File: src/rtl/pwm_capture_if.sv
// Purpose : measurement bundle between a PWM source/consumer and pwm_capture.
// Latency : none, wires only.
// Backpressure: none; results are strobed and held, the consumer samples them on o_valid.
// Signals : i_pwm (async PWM in), o_period/o_high (last result), o_valid (1-cycle strobe),
//           o_timeout (no rising edge for 2^WIDTH-1 cycles), o_level (synchronised level).
interface pwm_capture_if #(
   parameter int WIDTH = 12
);
   logic             i_pwm;
   logic [WIDTH-1:0] o_period;
   logic [WIDTH-1:0] o_high;
   logic             o_valid;
   logic             o_timeout;
   logic             o_level;

   // master drives the waveform and reads results; slave is the capture block
   modport master (
      output i_pwm,
      input  o_period, o_high, o_valid, o_timeout, o_level
   );

   modport slave (
      input  i_pwm,
      output o_period, o_high, o_valid, o_timeout, o_level
   );
endinterface

File: src/rtl/pwm_capture.sv
// Purpose : measures period and high time (in i_clk cycles) of an asynchronous PWM input.
// Latency : result strobes SYNC_STAGES cycles after the edge that samples the rising PWM edge.
// Backpressure: none; each result overwrites the last and is held until the next o_valid.
// Ports   : i_clk, i_rst (async, active-high), io_cap (slave modport: i_pwm in;
//           o_period, o_high, o_valid, o_timeout, o_level out).
module pwm_capture #(
   parameter int WIDTH       = 12,
   parameter int SYNC_STAGES = 2    // legal values: 2 or 3
) (
   input  logic          i_clk,
   input  logic          i_rst,
   pwm_capture_if.slave  io_cap
);

   localparam logic [WIDTH-1:0] MAXCNT = '1;
   localparam logic [WIDTH-1:0] ONE    = WIDTH'(1);

   typedef enum logic [1:0] {
      ST_IDLE,
      ST_MEASURE,
      ST_STALLED
   } state_t;

   state_t                 r_state;
   state_t                 w_state_nxt;

   logic [SYNC_STAGES-1:0] r_sync;
   logic                   r_s_d;
   logic                   w_s;
   logic                   w_rise;

   logic [WIDTH-1:0]       r_pcnt;
   logic [WIDTH-1:0]       r_hcnt;
   logic [WIDTH-1:0]       r_period;
   logic [WIDTH-1:0]       r_high;
   logic                   r_valid;
   logic                   r_timeout;

   logic                   w_load;     // rising edge: restart both counters at 1
   logic                   w_count;    // mid-period cycle: advance counters
   logic                   w_publish;  // completed period: copy counters to outputs
   logic                   w_stall;    // counter hit saturation without an edge

   assign w_s    = r_sync[SYNC_STAGES-1];
   assign w_rise = w_s & ~r_s_d;

   // ---------------- state register ----------------
   always_ff @(posedge i_clk or posedge i_rst) begin
      if (i_rst) begin
         r_state <= ST_IDLE;
      end else begin
         r_state <= w_state_nxt;
      end
   end

   // ---------------- next state / control ----------------
   always_comb begin
      w_state_nxt = r_state;
      w_load      = 1'b0;
      w_count     = 1'b0;
      w_publish   = 1'b0;
      w_stall     = 1'b0;
      case (r_state)
         ST_IDLE: begin
            // first edge only opens a period, nothing to report yet
            if (w_rise) begin
               w_load      = 1'b1;
               w_state_nxt = ST_MEASURE;
            end
         end
         ST_MEASURE: begin
            // an edge on the saturation cycle still completes a valid MAXCNT period
            if (w_rise) begin
               w_load    = 1'b1;
               w_publish = 1'b1;
            end else if (r_pcnt == MAXCNT) begin
               w_stall     = 1'b1;
               w_state_nxt = ST_STALLED;
            end else begin
               w_count = 1'b1;
            end
         end
         ST_STALLED: begin
            // the stalled period is too long to report; just restart
            if (w_rise) begin
               w_load      = 1'b1;
               w_state_nxt = ST_MEASURE;
            end
         end
         default: begin
            w_state_nxt = ST_IDLE;
         end
      endcase
   end

   // ---------------- synchroniser, counters, outputs ----------------
   always_ff @(posedge i_clk or posedge i_rst) begin
      if (i_rst) begin
         r_sync    <= '0;
         r_s_d     <= 1'b0;
         r_pcnt    <= '0;
         r_hcnt    <= '0;
         r_period  <= '0;
         r_high    <= '0;
         r_valid   <= 1'b0;
         r_timeout <= 1'b0;
      end else begin
         r_sync  <= {r_sync[SYNC_STAGES-2:0], io_cap.i_pwm};
         r_s_d   <= w_s;
         r_valid <= w_publish;

         if (w_publish) begin
            r_period <= r_pcnt;
            r_high   <= r_hcnt;
         end

         // the rise cycle itself is high, hence both counters start at 1;
         // hcnt only advances alongside pcnt so it can never overtake it
         if (w_load) begin
            r_pcnt <= ONE;
            r_hcnt <= ONE;
         end else if (w_count) begin
            r_pcnt <= r_pcnt + ONE;
            if (w_s) begin
               r_hcnt <= r_hcnt + ONE;
            end
         end

         if (w_stall) begin
            r_timeout <= 1'b1;
         end else if (w_load) begin
            r_timeout <= 1'b0;
         end
      end
   end

   assign io_cap.o_period  = r_period;
   assign io_cap.o_high    = r_high;
   assign io_cap.o_valid   = r_valid;
   assign io_cap.o_timeout = r_timeout;
   assign io_cap.o_level   = w_s;

endmodule

File: src/flat_wrapper.sv
// flat-port wrapper written by rule: the top's interface ports become plain ports
module pwm_capture_flat 
#(
   parameter int WIDTH       = 12,
   parameter int SYNC_STAGES = 2                           
)
  (i_clk, i_rst, io_cap_i_pwm, io_cap_o_period, io_cap_o_high, io_cap_o_valid, io_cap_o_timeout, io_cap_o_level);
  pwm_capture_if #(.WIDTH(WIDTH)) io_cap_i ();
  input  logic i_clk;
  input  logic i_rst;
  input wire logic [$bits(io_cap_i.i_pwm)-1:0] io_cap_i_pwm;
  output wire logic [$bits(io_cap_i.o_period)-1:0] io_cap_o_period;
  output wire logic [$bits(io_cap_i.o_high)-1:0] io_cap_o_high;
  output wire logic [$bits(io_cap_i.o_valid)-1:0] io_cap_o_valid;
  output wire logic [$bits(io_cap_i.o_timeout)-1:0] io_cap_o_timeout;
  output wire logic [$bits(io_cap_i.o_level)-1:0] io_cap_o_level;
  assign io_cap_i.i_pwm = io_cap_i_pwm;
  assign io_cap_o_period = io_cap_i.o_period;
  assign io_cap_o_high = io_cap_i.o_high;
  assign io_cap_o_valid = io_cap_i.o_valid;
  assign io_cap_o_timeout = io_cap_i.o_timeout;
  assign io_cap_o_level = io_cap_i.o_level;
  pwm_capture #(.WIDTH(WIDTH), .SYNC_STAGES(SYNC_STAGES)) u_core (.i_clk(i_clk), .i_rst(i_rst), .io_cap(io_cap_i));
endmodule
File: config.mk
export PLATFORM = ihp-sg13g2
export DESIGN_NAME = pwm_capture_flat
export DESIGN_NICKNAME = d
export VERILOG_FILES = /design/src/rtl/pwm_capture_if.sv /design/src/rtl/pwm_capture.sv /design/src/flat_wrapper.sv
export SDC_FILE = /design/constraint.sdc
export NUM_CORES = 1
export LEC_CHECK = 0
export BUFFER_PORTS_ARGS = -buffer_cell sg13g2_buf_2
export CAP_MARGIN = 25
export CORE_ASPECT_RATIO = 1.2
export CORE_MARGIN = 24
export CORE_UTILIZATION = 45
export DETAILED_ROUTE_END_ITERATION = 8
export HOLD_SLACK_MARGIN = 0.05
export PLACE_DENSITY = 0.66
export SETUP_SLACK_MARGIN = 0.1
export SLEW_MARGIN = 25
export SYNTH_ARGS = -nofsm -noshare
export SYNTH_HDL_FRONTEND = slang
export SYNTH_SLANG_ARGS = --single-unit
File: constraint.sdc
create_clock -name i_clk -period 1.8 [get_ports i_clk]
set_input_delay 0.18 -clock i_clk [delete_from_list [all_inputs] [get_ports i_clk]]
set_output_delay 0.18 -clock i_clk [all_outputs]
set_load 0.01 [all_outputs]
==> flow_metrics.env, run 1 <==
export IMPL_clk_pin_slew_ps=50
export IMPL_critPathLaunchType="register"
export IMPL_r2r_slack_ps=500
export IMPL_end_kind="register"
export IMPL_clock_fmax_mhz=770
export IMPL_syn_nets=203
export IMPL_diodes=0
export IMPL_leakagePower_nw=293
export IMPL_cts_max_level=3
export IMPL_grt_pass1_wl_um=10300
export IMPL_cp_max_fo=8
export IMPL_drt_metal2_wl_um=3660
export IMPL_crit_start="u_core.r_sync[1]"
export IMPL_gp_congestion=0.477
export IMPL_ir_drop_mv=2.90
export IMPL_status="complete, no violations"
export IMPL_cts_root_buf="buf_4"
export IMPL_r2r_start="u_core.r_sync[1]"
export IMPL_post_route_drc_count=0
export IMPL_viasPerCell=5.94
export IMPL_postCtsSetupRepairBufs=0
export IMPL_max_slew_worst_pin_slew_ps=354
export IMPL_drive_above_1_share=0.172
export IMPL_ctsHoldBuffers=1
export IMPL_tns_ps=0
export IMPL_start_util=0.473
export IMPL_fin_crit_ps=1300
export IMPL_ys_ff_latch=55
export IMPL_final_nets=254
export IMPL_synth_area_sq_um=4310
export IMPL_cts_tree="built"
export IMPL_postRouteAntennaNets=0
export IMPL_yosysWarnings=1
export IMPL_io_buffers=29
export IMPL_cp_endpoint="u_core.io_cap.o_period[4]"
export IMPL_ys_types=23
export IMPL_synthTopCellsByArea="dfrbpq_1 (63%), mux2_1 (11%), xnor2_1 (6.1%)"
export IMPL_cts_sinks=55
export IMPL_rsz0062_at_grt="no"
export IMPL_overflow=0
export IMPL_synthCells=200
export IMPL_tap_cells=0
export IMPL_drt_pass1_iter_count=4
export IMPL_fin_crit_sh=0.722
export IMPL_synth_largest_area_cell="dfrbpq_1"
export IMPL_clock_path_buffers=2
export IMPL_worstPathRequired_ps=1920
export IMPL_die_height_um=155
export IMPL_rr_worst_depth=5
export IMPL_cts_buffers=9
export IMPL_synth_seq_area_share=0.626
export IMPL_avgSynthCellArea_sq_um=21.5
export IMPL_antenna_found_initial=0
export IMPL_yosys_area_top_type_share=0.626
export IMPL_insertion_delay_ps=230
export IMPL_cp_arrival_ps=1420
export IMPL_wire_per_inst_um=25.9
export IMPL_metal3_length_um=2770
export IMPL_hold_viol_final=0
export IMPL_maxCapViolCount=0
export IMPL_timing_slew_headroom=0.859
export IMPL_grt_pass1_vias=1587
export IMPL_setup_violations_final=0
export IMPL_fp_dieW_um=137
export IMPL_postRouteWirelength_um=6480
export IMPL_cts_resized=0
export IMPL_fin_skew_ps=4.89
export IMPL_critPathKind="reg2reg"
export IMPL_area_growth_pct=10.9
export IMPL_total_power_w=0.00248
export IMPL_r2r_end="u_core.io_cap.o_period[4]"
export IMPL_gr_usage_all_layers=0.0437
export IMPL_hpwlAfterDp_um=4910
export IMPL_hp_class="reg2reg"
export IMPL_die_area_sq_um=21300
export IMPL_coreArea_sq_um=9110
export IMPL_drt_iter0_markers=74
export IMPL_slew_viol_final=0
export IMPL_wl_metal4_um=47
export IMPL_io_pins=30
export IMPL_cellPowerDensity_nw_per_um2=519
export IMPL_routed_via_count=1485
export IMPL_rows=27
export IMPL_fanout_violations=0
export IMPL_grt_max_degree=9
==> stage by stage <==
step           hold slack, ps  cell area (sq um)  cells  setup WS, ps   util
4_1_cts                   202               4780    250           486  0.524
3_5_place_dp              188               4620    239           495  0.508
5_1_grt                   204               4780    250           326  0.524
2_1_floorplan             184               4310    200           449      -
3_3_place_gp              186               4620    239           484  0.508
6_report                  200               4780    250           501  0.524
==> per-layer routing <==
layer	up-vias	global-route usage	share of wire
Metal1	819	-	-
Metal2	653	0.115	0.56
Metal3	13	0.0657	0.43
Metal4	0	0	0.0073
Metal5	-	0	0
==> state kept, by name (all words and copies together) (netlist names) <==
register                 flops
u_core.io_cap.o_high        12
u_core.r_pcnt               12
u_core.io_cap.o_valid        1
u_core.r_sync                2
u_core.r_hcnt               12
u_core.io_cap.o_timeout      1
u_core.r_state               2
u_core.r_s_d                 1
u_core.io_cap.o_period      12
==> how the worst min path moves through the flow <==
stage	start	endpoint	slack, ps	cells past startpoint
floorplan	u_core.r_sync[0]	u_core.r_sync[1]	180	0
global placement	u_core.r_sync[0]	u_core.r_sync[1]	190	0
detailed placement	u_core.r_sync[0]	u_core.r_sync[1]	190	0
CTS	u_core.r_sync[0]	u_core.r_sync[1]	200	0
global route	u_core.r_sync[0]	u_core.r_sync[1]	200	0
finish	u_core.r_sync[0]	u_core.r_sync[1]	200	0
==> power by group <==
group	total (W)	internal [W]	switching (W)
clock network	0.000432	0.000186	0.000246
registers	0.00184	0.00179	0.0000517
logic	0.000206	0.000107	0.0000983
==> critical path, cell delays in order, from the launching register on <==
cell and delay [ps]:
dfrbpq_1 250, nand2b_1 190, nor2b_1 120, buf_2 170, buf_1 230, mux2_1 210
==> cell type report <==
class                      instances  area (sq um)
fill                             511          4330
inverter                          10          54.4
sequential                        55          2690
clock buffer                       9           131
multi-input combinational        127          1480
clock inverter                     1          5.44
timing repair buffer              48           415
==> synth_stat cells (all sizes together) <==
library cell	n
nand4	3
nand2b	1
nor4	7
buf	8
and4	4
mux2	25
dfrbpq	55
xnor2	18
a21oi	4
and2	2
a21o	3
nor2	26
nor2b	4
nor3	12
nand3	4
inv	10
or2	1
nand2	10
o21ai	3
==> cells by family after synthesis <==
kind of cell | count (synthesis) | share of synthesized area
AOI/OAI and AO/OA | 10 | 0.0236
xor gates and xnor gates | 18 | 0.0607
buffers and inverters | 18 | 0.0316
DFF | 55 | 0.626
muxes | 25 | 0.105
and+or+nand+nor | 74 | 0.153
==> layout by cell type (no fill, tap or decap), drive strengths merged <==
master / count
a21o: 3
a21oi: 4
and2: 2
and4: 4
buf: 56
dfrbpq: 55
dlygate4sd3: 1
inv: 11
mux2: 25
nand2: 10
nand2b: 1
nand3: 4
nand4: 3
nor2: 26
nor2b: 4
nor3: 12
nor4: 7
o21ai: 3
or2: 1
xnor2: 18
Note: power is estimated with default switching activity, not from simulation.
==> run 2: changes to the inputs <==
- clock period: 1.8 -> 1.27 ns (I/O delays scaled with it)
==> run 2 against run 1 <==
Clock power is 41% higher. Clock skew hardly changed. Critical endpoint is now u_core.r_pcnt[2]. Maximum frequency is 17% higher. First-iteration DRC count is 22% higher.
==> flow_metrics.env, run 2 (synthesis gave the netlist of run 1 again) <==
export IMPL_mostFrequentLayoutCell="dfrbpq_1"
export IMPL_cellPowerDensity_nw_per_um2=706
export IMPL_area_growth_pct=17.0
export IMPL_rsz0062_at_grt="yes"
export IMPL_insertion_delay_ps=240
export IMPL_cts_sinks=55
export IMPL_pwr_share_comb=0.101
export IMPL_clock_fmax_mhz=904
export IMPL_setup_violations_final=0
export IMPL_cts_tree="built"
export IMPL_die_area_sq_um=21300
export IMPL_routed_via_count=1564
export IMPL_drt_iter0_markers=90
export IMPL_gp_congestion=0.477
export IMPL_wire_per_inst_um=23.7
export IMPL_gr_usage_all_layers=0.0426
export IMPL_total_power_w=0.00356
export IMPL_io_buffers=29
export IMPL_fin_crit_ps=1110
export IMPL_grt_pass1_vias=1621
export IMPL_die_height_um=155
export IMPL_clk_pin_slew_ps=50
export IMPL_viasPerCell=5.81
export IMPL_max_slew_worst_pin_slew_ps=207
export IMPL_fin_crit_sh=0.871
export IMPL_drive_above_1_share=0.249
export IMPL_cp_endpoint="u_core.r_pcnt[2]"
export IMPL_r2r_end="u_core.r_pcnt[2]"
export IMPL_cp_max_fo=8
export IMPL_postRouteAntennaNets=0
export IMPL_status="complete, no violations"
export IMPL_coreArea_sq_um=9110
export IMPL_hp_class="in2async"
export IMPL_cts_max_level=3
export IMPL_antenna_found_initial=0
export IMPL_end_kind="register"
export IMPL_diodes=0
export IMPL_cp_arrival_ps=1230
export IMPL_critPathKind="reg2reg"
export IMPL_fanout_violations=0
export IMPL_post_route_drc_count=0
export IMPL_tap_cells=0
export IMPL_hold_viol_final=0
export IMPL_start_util=0.473
export IMPL_p_sw_w=0.000571
export IMPL_r2r_start="u_core.r_pcnt[7]"
export IMPL_grt_pass1_wl_um=10200
export IMPL_worstPathRequired_ps=1390
export IMPL_cts_buffers=9
export IMPL_timing_slew_headroom=0.917
export IMPL_rows=27
export IMPL_leakagePower_nw=279
export IMPL_design_area_sq_um=5040
export IMPL_rr_worst_depth=6
export IMPL_hold_ws_ps=145
export IMPL_maxCapViolCount=0
export IMPL_crit_start="u_core.r_pcnt[7]"
export IMPL_fin_util=0.553
export IMPL_place_area_sq_um=4760
export IMPL_drt_pass1_iter_count=4
export IMPL_fin_skew_ps=5.39
export IMPL_grt_max_degree=9
export IMPL_final_nets=273
export IMPL_fp_dieW_um=137
export IMPL_sw_frac_of_total=0.161
export IMPL_io_pins=30
export IMPL_clock_path_buffers=2
export IMPL_r2r_slack_ps=160
export IMPL_overflow=0
export IMPL_ir_drop_mv=5.51
export IMPL_postRouteWirelength_um=6360
export IMPL_critPathLaunchType="register"
export IMPL_most_common_layout_cells="dfrbpq_1 (50), buf_2 (37), nor2_1 (25), mux2_1 (25), buf_1 (24)"
export IMPL_clkPwrFrac=0.172
export IMPL_p_int_w=0.00299
export IMPL_slew_viol_final=0
export IMPL_cts_root_buf="buf_4"
export IMPL_hpwlAfterDp_um=4790
export IMPL_tns_ps=0
export IMPL_power_frac_seq=0.727
[run 2: area by class of cell]
cell class              count  area, sq um
multi-input cells         127         1530
inverters                  10         56.2
repair buffers             67          617
flip-flops and latches     55         2700
fillers                   495         4070
clock buffers               9          131
clock inverters             1         5.44
[run 2: how the worst min path moves through the flow]
| stage | start | endpoint | slack (ps) | cells past startpoint |
|---|---|---|---|---|
| detailed placement | u_core.r_sync[0] | u_core.r_sync[1] | 200 | 0 |
| global placement | u_core.r_sync[0] | u_core.r_sync[1] | 200 | 0 |
| CTS | i_rst | u_core.r_pcnt[4] | 140 | 2 |
| global route | i_rst | u_core.r_pcnt[4] | 140 | 2 |
| finish | i_rst | u_core.r_pcnt[4] | 150 | 2 |
| floorplan | io_cap_i_pwm | u_core.r_sync[0] | 160 | 0 |
[run 2: layer usage]
metal   part of all wire  track usage  up-vias  wire length (um)
Metal5                 0            0        -                 0
Metal4            0.0052            0        0                33
Metal3              0.45       0.0670       10              2840
Metal2              0.55        0.109      684              3480
Metal1                 -            -      870                 -
[run 2: power by group through the flow]
stage / registers [W] / clock network (W) / logic [W]
floorplan: 0.00264 / 0 / 0.000171
global placement: 0.00262 / 0 / 0.000350
detailed placement: 0.00262 / 0 / 0.000353
CTS: 0.00259 / 0.000640 / 0.000359
global route: 0.00260 / 0.000694 / 0.000405
finish: 0.00259 / 0.000610 / 0.000360
[run 2: critical path, cell delays in order (launching register included)]
cell and delay [ps]:
dfrbpq_2 220, and4_1 190, and4_2 220, buf_4 130, nor3_1 60, nor3_1 90
a21o_1 90
[run 2: repair_timing]
item                                    4_1_cts  5_1_grt
hold buffers                                  1        0
endpoints found under the hold margin         1        0
pin swaps                                     0        3
endpoints found under the setup margin       16       32
gates resized for setup                       3       17
setup buffers                                 0        6
[run 2: stage by stage]
step           std cells  worst slack, ps
2_1_floorplan        200              186
3_3_place_gp         252             94.6
3_5_place_dp         252             64.9
4_1_cts              263             90.9
5_1_grt              269             87.1
6_report             269              163
